[config.mk]
export PLATFORM = ihp-sg13g2
export DESIGN_NAME = sh_riscv_ifq_v1
export DESIGN_NICKNAME = d
export VERILOG_FILES = /design/src/rtl/sh_riscv_ifq_v1_pkg.sv /design/src/rtl/sh_sync_fifo.sv /design/src/rtl/sh_riscv_ifq_v1.sv
export SDC_FILE = /design/constraint.sdc
export NUM_CORES = 1
export LEC_CHECK = 0
export ABC_AREA = 1
export BUFFER_PORTS_ARGS = -buffer_cell sg13g2_buf_2
export CORE_MARGIN = 24
export CORE_UTILIZATION = 40
export DETAILED_ROUTE_END_ITERATION = 12
export PLACE_DENSITY = 0.66
export SYNTH_ARGS = -nofsm -noshare
export SYNTH_HDL_FRONTEND = slang
export SYNTH_SLANG_ARGS = --single-unit
[constraint.sdc]
create_clock -name clk -period 1.5 [get_ports clk]
set_clock_uncertainty 0.2 [all_clocks]
set_input_delay 0.15 -clock clk [delete_from_list [all_inputs] [get_ports clk]]
set_output_delay 0.15 -clock clk [all_outputs]
set_load 0.1 [all_outputs]
[src/rtl/sh_riscv_ifq_v1_pkg.sv]
// Shared RISC-V fetch definitions: NOP encoding and the instruction-queue entry layout.
package sh_riscv_ifq_v1_pkg;

    localparam logic [31:0] NOP_INSTR = 32'h0000_0013;
    localparam int          ENTRY_W   = 65;

    typedef struct packed {
        logic [31:0] pc;
        logic [31:0] instr;
        logic        fault;
    } ifq_entry_t;

endpackage

[src/rtl/sh_sync_fifo.sv]
// Synchronous FIFO with occupancy count and a synchronous flush that dominates push/pop.
module sh_sync_fifo #(
    parameter int WIDTH = 32,
    parameter int DEPTH = 4,
    localparam int AW = $clog2(DEPTH),
    localparam int CW = $clog2(DEPTH) + 1
) (
    input  logic             clk,
    input  logic             reset_n,
    input  logic             push,
    input  logic [WIDTH-1:0] push_data,
    input  logic             pop,
    input  logic             flush,
    output logic [WIDTH-1:0] pop_data,
    output logic [CW-1:0]    count
);

    logic [WIDTH-1:0] mem [DEPTH];
    logic [AW-1:0]    wr_ptr;
    logic [AW-1:0]    rd_ptr;

    assign pop_data = mem[rd_ptr];

    // Pointers are AW bits wide, so they wrap modulo DEPTH on their own.
    always_ff @(posedge clk or negedge reset_n) begin
        if (!reset_n) begin
            wr_ptr <= '0;
            rd_ptr <= '0;
            count  <= '0;
        end else if (flush) begin
            wr_ptr <= '0;
            rd_ptr <= '0;
            count  <= '0;
        end else begin
            if (push) wr_ptr <= wr_ptr + AW'(1);
            if (pop)  rd_ptr <= rd_ptr + AW'(1);
            case ({push, pop})
                2'b10:   count <= count + CW'(1);
                2'b01:   count <= count - CW'(1);
                default: count <= count;
            endcase
        end
    end

    always_ff @(posedge clk) begin
        if (push && !flush) mem[wr_ptr] <= push_data;
    end

endmodule

[src/rtl/sh_riscv_ifq_v1.sv]
// Instruction fetch queue: issues in-order imem requests under a credit limit and
// buffers {pc, instr, fault} entries for decode, dropping responses made stale by a flush.
module sh_riscv_ifq_v1
    import sh_riscv_ifq_v1_pkg::*;
#(
    parameter int          DEPTH    = 4,
    parameter logic [31:0] RESET_PC = 32'h8000_0000
) (
    input  logic        clk,
    input  logic        reset_n,
    input  logic [31:0] pc_in,
    input  logic        flush,
    output logic        fetch_stall,
    output logic        imem_req_valid,
    input  logic        imem_req_ready,
    output logic [31:0] imem_req_addr,
    input  logic        imem_rsp_valid,
    input  logic [31:0] imem_rsp_data,
    input  logic        imem_rsp_err,
    output logic        dec_valid,
    input  logic        dec_ready,
    output logic [31:0] dec_instr,
    output logic [31:0] dec_pc,
    output logic        dec_fault
);

    // Handshakes: a transfer happens on a rising edge where valid & ready are both high;
    // valid never waits on ready. The imem response side has no ready and is taken in order.

    localparam int CW = $clog2(DEPTH) + 1;

    logic [CW-1:0] outst;
    logic [CW-1:0] outst_next;
    logic [CW-1:0] drop_cnt;
    logic [CW-1:0] q_count;
    logic [31:0]   tag_pc;
    logic [31:0]   last_pc;
    logic          misaligned;
    logic          credit;
    logic          fire;
    logic          mis_take;
    logic          rsp_take;
    logic          rsp_keep;
    logic          q_push;
    logic          dec_pop;
    ifq_entry_t    q_push_data;
    ifq_entry_t    q_head;

    assign misaligned = (pc_in[1:0] != 2'b00);
    assign credit     = ({1'b0, outst} + {1'b0, q_count}) < (CW + 1)'(DEPTH);

    assign imem_req_valid = reset_n & credit & !flush & !misaligned;
    assign imem_req_addr  = pc_in;
    assign fire           = imem_req_valid & imem_req_ready;

    // A misaligned PC is only consumed once nothing is in flight so queue order stays intact.
    assign mis_take    = reset_n & credit & (outst == '0) & !flush & misaligned;
    assign fetch_stall = !(fire | mis_take);

    assign rsp_take = imem_rsp_valid & (outst != '0);
    assign rsp_keep = rsp_take & (drop_cnt == '0);
    assign q_push   = rsp_keep | mis_take;
    assign dec_pop  = dec_valid & dec_ready;

    always_comb begin
        q_push_data = '{pc: tag_pc, instr: imem_rsp_data, fault: imem_rsp_err};
        if (mis_take) q_push_data = '{pc: pc_in, instr: NOP_INSTR, fault: 1'b1};
    end

    assign outst_next = outst + CW'(fire) - CW'(rsp_take);

    // The tag FIFO occupancy is exactly the number of outstanding requests.
    sh_sync_fifo #(
        .WIDTH (32),
        .DEPTH (DEPTH)
    ) u_tag_fifo (
        .clk       (clk),
        .reset_n   (reset_n),
        .push      (fire),
        .push_data (pc_in),
        .pop       (rsp_take),
        .flush     (1'b0),
        .pop_data  (tag_pc),
        .count     (outst)
    );

    sh_sync_fifo #(
        .WIDTH (ENTRY_W),
        .DEPTH (DEPTH)
    ) u_queue (
        .clk       (clk),
        .reset_n   (reset_n),
        .push      (q_push),
        .push_data (q_push_data),
        .pop       (dec_pop),
        .flush     (flush),
        .pop_data  (q_head),
        .count     (q_count)
    );

    always_ff @(posedge clk or negedge reset_n) begin
        if (!reset_n) begin
            drop_cnt <= '0;
        end else if (flush) begin
            drop_cnt <= outst_next;
        end else if (rsp_take && drop_cnt != '0) begin
            drop_cnt <= drop_cnt - CW'(1);
        end
    end

    always_ff @(posedge clk or negedge reset_n) begin
        if (!reset_n) begin
            last_pc <= RESET_PC;
        end else if (dec_pop && !flush) begin
            last_pc <= q_head.pc;
        end
    end

    assign dec_valid = (q_count != '0);
    assign dec_pc    = dec_valid ? q_head.pc    : last_pc;
    assign dec_instr = dec_valid ? q_head.instr : NOP_INSTR;
    assign dec_fault = dec_valid ? q_head.fault : 1'b0;

endmodule

==> results of run 1 <==
## metrics by stage
stage	setup slack (ns)	utilization	setup TNS (ns)	total power [mW]
after floorplan	-0.2298	-	-21.58	34.73
after global routing	-0.4144	0.6330	-136.05	61.64
after CTS	-0.3252	0.5981	-73.66	57.92
after global placement	-0.2390	0.5103	-55.60	45.03
final	-0.2735	0.6330	-84.15	59.40
after detailed placement	-0.3231	0.5106	-62.90	45.48
## worst max-delay path by stage
stage / startpoint / to / slack [ns] / cells past startpoint
4_1_cts: u_queue.count[2] / dec_pc[20] / -0.33 / 9
3_5_place_dp: reset_n / u_queue.mem[1][9] / -0.32 / 11
5_1_grt: u_queue.rd_ptr[0] / dec_pc[30] / -0.41 / 9
6_report: u_queue.rd_ptr[0] / dec_pc[28] / -0.27 / 9
2_1_floorplan: u_queue.count[0] / dec_pc[10] / -0.23 / 7
3_3_place_gp: reset_n / u_queue.mem[1][6] / -0.24 / 10
## cells in the mapped netlist
cell type,n,area share
dfrbpq_1,437,0.55
o21ai_1,396,0.092
nand2_1,311,0.058
a21oi_1,259,0.060
mux2_1,193,0.090
inv_1,183,0.026
buf_1,132,0.025
nor2_1,112,0.021
buf_2,38,0.0089
nor2b_1,38,0.0089
a22oi_1,33,0.0092
buf_4,29,0.011
buf_8,27,0.016
buf_16,8,0.0093
nand3_1,8,0.0019
xnor2_1,7,0.0026
nand2b_1,6,0.0014
nor2_2,6,0.0017
nand4_1,4,0.0011
nand2_2,3,0.00084
and2_1,2,0.00047
inv_2,2,0.00037
nor3_1,2,0.00047
nor3_2,2,0.00084
nor2b_2,1,0.00033
or2_1,1,0.00023
tiehi,1,0.00019
xor2_1,1,0.00037
## layout make-up
| cell class | count | area [um2] |
|---|---|---|
| fill | 4183 | 35010 |
| sequential | 437 | 21420 |
| timing repair buffer | 788 | 17120 |
| multi-input combinational | 1385 | 14950 |
| clock buffer | 66 | 2972 |
| tie | 388 | 2816 |
| inverter | 185 | 1098 |
## worst reg2reg max path, stage delays in order (launching register included)
cell,delay (ns)
dfrbpq_2,0.19
buf_2,0.08
nor2_2,0.05
nand2_2,0.05
nor2_2,0.06
nand3_1,0.11
buf_2,0.12
nand3_1,0.06
nand2_2,0.07
buf_2,0.08
nor2_2,0.07
buf_2,0.10
buf_8,0.09
buf_16,0.09
buf_8,0.07
nand2_2,0.05
o21ai_1,0.06
## registers in the layout, indices dropped and copies added, names as in the netlist
signal and flops:
u_tag_fifo.mem 128, drop_cnt 3, u_queue.rd_ptr 2, last_pc 32, u_queue.count 3, u_tag_fifo.rd_ptr 2, u_tag_fifo.wr_ptr 2, u_queue.mem 260
u_queue.wr_ptr 2, u_tag_fifo.count 3
## per-layer routing
layer,vias to the layer above,global-route usage,part of all wire
Metal1,9427,-,-
Metal2,8556,0.2018,0.52
Metal3,390,0.1454,0.45
Metal4,0,0.0005890,0.022
Metal5,-,0,0
## power groups by stage
stage	combinational, mW	sequential [mW]	clock [mW]
CTS	25.8	22.4	9.79
global placement	22.7	22.3	0
floorplan	12.7	22.0	0
global route	28.7	22.7	10.2
finish	27.2	22.5	9.75
detailed placement	23.0	22.4	0
## kinds of logic after synthesis
family,share of synthesized area
XOR/XNOR,0.002990
multiplexers,0.09016
AO/OA/AOI/OAI,0.1622
AND/OR/NAND/NOR,0.09716
buffers and inverters,0.09614
other,0.0001869
flip-flops,0.5512
## timing repair
action,4_1_cts,5_1_grt
pin swaps,87,87
gates resized for setup,358,372
setup endpoints to repair,482,501
hold buffers,66,0
setup buffers,113,40
endpoints found under the hold margin,253,0
==> reports/metrics.cfg, run 1 <==
[power_and_ir_drop]
clockPowerShare = 0.164
seqPwrFrac = 0.378
peakVddDrop_uv = 9417
comb_power_share = 0.458
power.density_mw_per_mm2 = 983.9
switching_power_mw = 18.59
p_int_mw = 40.81
switching_share = 0.3129
p_leak_nw = 2919

[sta]
rsz0062_at_grt = yes
drv_fanout = 0
fmax_ghz = 0.5639
min_period_over_period = 1.182
fin_crit_ns = 1.774
slew_headroom = 0.8794
worst_pin_slew_ns = 0.3023
fin_ws_ns = -0.2735
hold_slack_ns = 0.07757
final_hold_viol_count = 0
setup_violations = 473
final-max-slew-violation-count = 0

[clock_tree]
numCtsBuffers = 64
clk_pin_slew_worst_paths_ns = 0.03
cts_sinks = 437
clock_latency_ns = 0.29
cts_tree = done
root_buffer = buf_16
clk_path_buf_depth = 3
ctsHtreeMaxLevel = 3

[drt]
antenna_left = 0
dr.pass1.iters = 5
vias = 18373
wl_metal2_mm = 47.79
wl_metal3_mm = 41.23
wl_metal4_mm = 2.048
routed_wl_mm = 91.07
post_drt_wl_per_cell_um = 28.03
drc_errors = 0
vias_per_cell = 5.655
dr.first_iter.drc_count = 921

[setup_path]
arrival_ns = 1.42
path_cells = buf_16 -> buf_16 -> buf_16 -> a21oi_2 -> a22oi_1 -> nand2_1 -> o21ai_1 -> buf_4 -> buf_16
end_kind = output pin
cp_slowest_cell = a22oi_1
timing.rr.start = u_queue.count[2]
crit_top_cell = buf_16
path_buf_inv = 5
cp-start-kind = flop
cpPeakStageDelay_ns = 0.22
path_max_fanout = 8
worstPathRequired_ns = 1.15
critPathKind = flop to output pin
ff2ff_path_depth = 16
r2r_slack_ns = -0.25
timing.rr.end = u_queue.mem[2][25]
critical-path-top-delay-family = buffers and inverters

[global_routing]
grt_usage = 0.08565
grt_max_degree = 9
grt_overflow = 0
grt_pass1_vias = 18973
grt_pass1_wl_mm = 131.8
antenna_found_initial = 0

[status]
violations = negative setup slack
outcome = finished with violations

[placed_design]
dpl_cell_area_mm2 = 0.04871
place_hpwl_mm = 62.30
place.gp.congestion = 0.5010
dp.cells = 2995
numPortBuffers = 170

[floorplan]
num_tap_cells = 0
dieHeight_um = 359.6
core_area_mm2 = 0.09538
initial_core_util = 0.4072
ios = 171
dieArea_mm2 = 0.1293
die_w_um = 359.6
rows = 81

[final_layout]
drive_above_1_share = 0.2998
fin_cells = 3249
num_antenna_cells = 0
area_growth_pct = 55.43
final_nets = 3320
mostFrequentLayoutCells = dfrbpq_1 (431), o21ai_1 (396), tiehi (388)
fin_area_mm2 = 0.06037
layout_commonest_cell = dfrbpq_1

[worst_hold_path]
whs_path_depth = 4
hold_end = u_tag_fifo.rd_ptr[0]
hp-start = imem_rsp_valid
hp-class = input pin to flop

[synthesis]
yosys_register_bits = 437
ys_warn_count = 1
yosysSeqAreaShare = 0.5512
avgSynthCellArea_um2 = 17.33
netlist_instances = 2242
synth_area_mm2 = 0.03884
synth_cell_types = 28

[flow_run]
max-cap-violations = 0

No activity file was read; power rests on OpenSTA's default activity.
==> inputs of run 2 (changes only) <==
MAX_ROUTING_LAYER = Metal4   (was default)
==> reports/metrics.cfg, run 2 (synthesis results as in run 1) <==
[drt]
wl_metal4_mm = 2.201
vias_per_cell = 5.660
dr.first_iter.drc_count = 863
drc_errors = 0
antenna_left = 0
dr.pass1.iters = 4
vias = 18384
routed_wl_mm = 91.02
post_drt_wl_per_cell_um = 28.02
wl_metal2_mm = 47.53
wl_metal3_mm = 41.28

[global_routing]
grt_overflow = 0
grt_pass1_wl_mm = 132.4
grt_max_degree = 9
gr-usage-metal4 = 0.0005890
grt_pass1_vias = 19086
use_metal3 = 0.1454
antenna_found_initial = 0
busiest_layer = Metal2
grt_use_metal2 = 0.2020
grt_usage = 0.1183

[setup_path]
timing.rr.end = u_tag_fifo.mem[0][8]
path_cells = buf_16 -> buf_16 -> buf_16 -> buf_8 -> a21oi_2 -> a22oi_1 -> nand2_2 -> o21ai_1 -> buf_2 -> buf_16
ff2ff_path_depth = 15
critPathKind = flop to output pin
crit_end = dec_pc[0]
timing.rr.start = u_queue.count[2]
cp-startpoint = u_queue.rd_ptr[0]
arrival_ns = 1.44
cp_slowest_cell = dfrbpq_2
worstPathRequired_ns = 1.15
cp-start-kind = flop
cpPeakStageDelay_ns = 0.22
end_kind = output pin
path_max_fanout = 8
r2r_slack_ns = -0.25
critical-path-top-delay-family = buffers and inverters
crit_top_cell = buf_16
path_buf_inv = 6
cp.depth = 10

[power_and_ir_drop]
peakVddDrop_uv = 12570
finalPower_mw = 59.42
power.density_mw_per_mm2 = 980.4
p_leak_nw = 2915

[sta]
rsz0062_at_grt = yes
fmax_ghz = 0.5597
finalSetupTns_ns = -82.73
worst_pin_slew_ns = 0.3140
setup_violations = 484
min_period_over_period = 1.191
final_hold_viol_count = 0
drv_fanout = 0
fin_ws_ns = -0.2868
final-max-slew-violation-count = 0
slew_headroom = 0.8748
fin_crit_ns = 1.787

[placed_design]
place_hpwl_mm = 62.30
dpl_cell_area_mm2 = 0.04871
numPortBuffers = 170
place.gp.congestion = 0.6185

[final_layout]
drive_above_1_share = 0.3030
regArea_mm2 = 0.02142
final_nets = 3319
reg_top3 = u_queue.mem: 260 flops, u_tag_fifo.mem: 128 flops, last_pc: 32 flops
fin_area_mm2 = 0.06061
top_register = u_queue.mem
layout_commonest_cell = dfrbpq_1
post-route-util = 0.6355
area_growth_pct = 56.04
largest_reg_flops = 260
multiInputGateArea_mm2 = 0.01499
num_antenna_cells = 0
nFillCells = 4146
mostFrequentLayoutCells = dfrbpq_1 (431), o21ai_1 (396), tiehi (388)

[floorplan]
rows = 81
initial_core_util = 0.4072
ios = 171
dieArea_mm2 = 0.1293
dieHeight_um = 359.6
core_area_mm2 = 0.09538
num_tap_cells = 0
die_w_um = 359.6

[clock_tree]
ctsHtreeMaxLevel = 3
clk_path_buf_depth = 3
root_buffer = buf_16
cts_sinks = 437
clock_latency_ns = 0.29
numCtsBuffers = 64
clk_pin_slew_worst_paths_ns = 0.03
cts_tree = done

[worst_hold_path]
hp-class = input pin to flop

[status]
outcome = finished with violations
violations = negative setup slack

[flow_run]
max-cap-violations = 0

-- run 2: changes by cell type in the layout (fill, tap and decap cells not counted), sizes merged --
cell / delta
buf: -1
-- run 2: through the flow --
stage / worst slack, ns / std cells / hold WS, ns
3_3_place_gp: -0.2390 / 2990 / 0.06668
2_1_floorplan: -0.2298 / 2629 / 0.04701
5_1_grt: -0.4050 / 3248 / 0.07337
3_5_place_dp: -0.3231 / 2995 / 0.06939
6_report: -0.2868 / 3248 / 0.07398
4_1_cts: -0.3252 / 3239 / 0.02641
-- run 2: per-layer routing --
layer / share of wire / vias to the layer above
Metal4: 0.024 / 0
Metal2: 0.52 / 8533
Metal1: - / 9425
Metal5: 0 / -
Metal3: 0.45 / 426
-- run 2: report_power, final --
| part | internal (mW) | switching, mW | total (mW) |
|---|---|---|---|
| logic | 13.3 | 13.9 | 27.2 |
| registers | 21.2 | 1.24 | 22.5 |
| clock network | 6.34 | 3.42 | 9.77 |
| total | 40.9 | 18.6 | 59.4 |
-- run 2: worst min path at each step --
stage,startpoint,to,slack [ns],cells past startpoint
2_1_floorplan,reset_n,drop_cnt[0],0.05,0
3_3_place_gp,u_tag_fifo.mem[1][1],u_tag_fifo.mem[1][1],0.07,1
3_5_place_dp,u_tag_fifo.mem[3][0],u_tag_fifo.mem[3][0],0.07,1
4_1_cts,imem_rsp_valid,u_tag_fifo.count[0],0.03,4
5_1_grt,imem_rsp_valid,u_tag_fifo.rd_ptr[0],0.07,4
6_report,imem_rsp_valid,u_tag_fifo.rd_ptr[0],0.07,4
-- run 2: layout make-up --
cell class / instances / share of cell area
clock buffers: 66 / 0.04903
inverters: 185 / 0.01817
multi-input cells: 1385 / 0.2472
flip-flops and latches: 437 / 0.3534
tie cells: 388 / 0.04646
repair buffers: 787 / 0.2857
-- run 2: what timing repair did --
| action | CTS | global route |
|---|---|---|
| hold endpoints to repair | 253 | 0 |
| gates resized for setup | 358 | 392 |
| setup buffers | 113 | 41 |
| setup endpoints to repair | 482 | 501 |
| pin swaps | 87 | 91 |
| hold buffers | 66 | 0 |
-- run 2: worst min-delay path, delay by kind of cell --
kind | cells | cell delay, ns
buf+inv | 2 | 0.23
xor+xnor | 1 | 0.08
simple gates | 1 | 0.06
==> inputs of run 3 (changes only) <==
CORE_ASPECT_RATIO = 1.4   (was default)
CTS_CLUSTER_DIAMETER = 40   (was default)
SYNTH_HIERARCHICAL = 1   (was default)
==> reports/metrics.cfg, run 3 <==
[synthesis]
synth_cell_types = 31
synth_comb_area_leader = compound AO/OA/AOI/OAI gates
synth_compound_area_frac = 0.1815
ys_warn_count = 5
yosys_register_bits = 437
yosysSeqAreaShare = 0.5442
synth.area.top_cells = dfrbpq_1 (54%), nand2_1 (12%), o21ai_1 (11%)
synthFlopType = dfrbpq_1
synth_area_mm2 = 0.03934
synth_largest_area_cell = dfrbpq_1
synthXorXnorAreaFrac = 0.002583
netlist_instances = 2430
synthSimpleGateAreaFrac = 0.1557
avgSynthCellArea_um2 = 16.19
synthMuxAreaShare = 0.01430
synth_top_area_share = 0.5442
synth_common_cells = nand2_1 (676), o21ai_1 (457), dfrbpq_1 (437)
synth.most_common_cell = nand2_1

[setup_path]
cp_slowest_cell = dfrbpq_2
critical-path-top-delay-family = simple AND/OR/NAND/NOR gates
r2r_slack_ns = -0.45
timing.rr.start = u_queue/count[2]
worstPathRequired_ns = 1.48
cp-start-kind = flop
path_buf_inv = 6
timing.rr.end = u_queue/mem[2][44]
cpPeakStageDelay_ns = 0.19
ff2ff_path_depth = 16
arrival_ns = 1.93
end_kind = flop
cp.depth = 16
crit_end = u_queue/mem[2][44]
critPathKind = flop to flop
cp-startpoint = u_queue/count[2]
path_cells = nor2_2 -> nand2_2 -> nor2b_2 -> nand2_2 -> nor2_2 -> nand2_2 -> buf_1 -> o21ai_1 -> inv_4 -> nor2_2 -> buf_1 -> nand3_1 -> buf_8 -> buf_16 -> buf_16 -> o21ai_1
path_max_fanout = 8

[final_layout]
top_register = u_queue/mem
num_antenna_cells = 0
fin_area_mm2 = 0.06260
nFillCells = 4291
layout_commonest_cell = nand2_1
area_growth_pct = 59.12
mostFrequentLayoutCells = nand2_1 (569), o21ai_1 (457), dfrbpq_1 (430)
reg_top3 = u_queue/mem: 260 flops, u_tag_fifo/mem: 128 flops, last_pc: 32 flops
multiInputGateArea_mm2 = 0.01465
drive_above_1_share = 0.2550
regArea_mm2 = 0.02142
largest_reg_flops = 260
final_nets = 3586

[clock_tree]
cts_tree = done
clock_latency_ns = 0.32
cts_sinks = 437
numCtsBuffers = 88
clk_pin_slew_worst_paths_ns = 0.02
root_buffer = buf_16
clk_path_buf_depth = 3
ctsHtreeMaxLevel = 4

[global_routing]
grt_pass1_vias = 20439
use_metal3 = 0.1279
grt_usage = 0.1210
grt_max_degree = 17
grt_pass1_wl_mm = 139.5
antenna_found_initial = 0
gr-usage-metal4 = 0.002631
grt_overflow = 0
busiest_layer = Metal2
grt_use_metal2 = 0.2306

[worst_hold_path]
hp-class = flop to flop
whs_path_depth = 2

[sta]
final_hold_viol_count = 0
fin_crit_ns = 1.947
min_period_over_period = 1.298
setup_violations = 468
drv_fanout = 1
fmax_ghz = 0.5135
fin_ws_ns = -0.4475
worst_pin_slew_ns = 0.3801
slew_headroom = 0.8484
rsz0062_at_grt = yes
final-max-slew-violation-count = 0

[floorplan]
rows = 97
dieHeight_um = 419.1
die_w_um = 313.0
core_area_mm2 = 0.09715
ios = 171
initial_core_util = 0.4049
num_tap_cells = 0
dieArea_mm2 = 0.1312

[flow_run]
max-cap-violations = 0

[drt]
post_drt_wl_per_cell_um = 26.81
dr.first_iter.drc_count = 1246
vias_per_cell = 5.746
routed_wl_mm = 95.67
antenna_left = 0
dr.pass1.iters = 5
drc_errors = 0
vias = 20500

[power_and_ir_drop]
p_leak_nw = 2885
power.density_mw_per_mm2 = 778.2
peakVddDrop_uv = 13310
finalPower_mw = 48.72

[placed_design]
numPortBuffers = 170
dpl_cell_area_mm2 = 0.04961
place.gp.congestion = 0.6449
place_hpwl_mm = 64.32

[status]
outcome = finished with violations
violations = max-fanout violations, negative setup slack

[run 3: cell types whose count changed after synthesis, moves of 60 or more]
cell / previous run / this run
mux2_1: 193 / 31
nor2_1: 112 / 12
a22oi_1: 33 / 97
o21ai_1: 396 / 457
buf_1: 132 / 72
nand2_1: 311 / 676
[run 3: power by group]
group          switching, mW  internal, mW
Clock                   4.33          10.2
Combinational           7.77          7.37
Sequential             0.712          18.3
[run 3: layout make-up]
class | count | area share
Sequential cell | 437 | 0.3422
Multi-Input combinational cell | 1612 | 0.2341
Tie cell | 393 | 0.04556
Clock buffer | 108 | 0.07582
Inverter | 163 | 0.01603
Clock inverter | 35 | 0.004029
Timing Repair Buffer | 820 | 0.2823
[run 3: kinds of logic (layout without fill, tap and decap cells)]
kind of cell           count (synthesis)  after routing
multiplexers                          31             31
other                                  3            393
AO/OA/AOI/OAI                        766            766
buffers and inverters                378           1126
AND/OR/NAND/NOR                      808            808
flip-flops                           437            437
XOR/XNOR                               7              7
[run 3: worst min path at each step]
stage | start | endpoint | slack (ns)
global placement | u_queue/mem[0][14] | u_queue/mem[0][14] | 0.08
detailed placement | u_queue/mem[1][39] | u_queue/mem[1][39] | 0.08
CTS | flush | u_queue/count[1] | 0.02
global route | flush | drop_cnt[1] | 0.08
finish | u_queue/mem[2][40] | u_queue/mem[2][40] | 0.09
floorplan | flush | u_queue/rd_ptr[1] | 0.009
[run 3: routing by layer]
layer / wire [um] / vias to the layer above / share of wire
Metal1: - / 10249 / -
Metal2: 53130 / 9513 / 0.56
Metal3: 37360 / 738 / 0.39
Metal4: 5184 / 0 / 0.054
Metal5: 0 / - / 0
[run 3: per-stage QoR]
stage | util | cells | hold slack, ns | setup WS (ns) | TNS [ns]
5_1_grt | 0.6443 | 3568 | 0.07597 | -0.5734 | -204.83
4_1_cts | 0.6069 | 3566 | 0.02100 | -0.3989 | -122.95
2_1_floorplan | - | 2820 | 0.008720 | -0.2311 | -66.24
6_report | 0.6443 | 3568 | 0.08564 | -0.4475 | -150.67
3_5_place_dp | 0.5106 | 3239 | 0.07985 | -0.3931 | -80.26
3_3_place_gp | 0.5104 | 3236 | 0.07565 | -0.2535 | -71.27
[run 3: worst min-delay path, cell delays in order, from the launching register on]
cell      delay (ns)
dfrbpq_1        0.18
nand2_2         0.04
o21ai_1         0.04
[run 3: timing repair]
item,CTS,global route
resized for setup,249,382
pin swaps,84,116
hold buffers,68,0
setup endpoints to repair,467,475
setup buffers,138,63
hold endpoints to repair,297,0
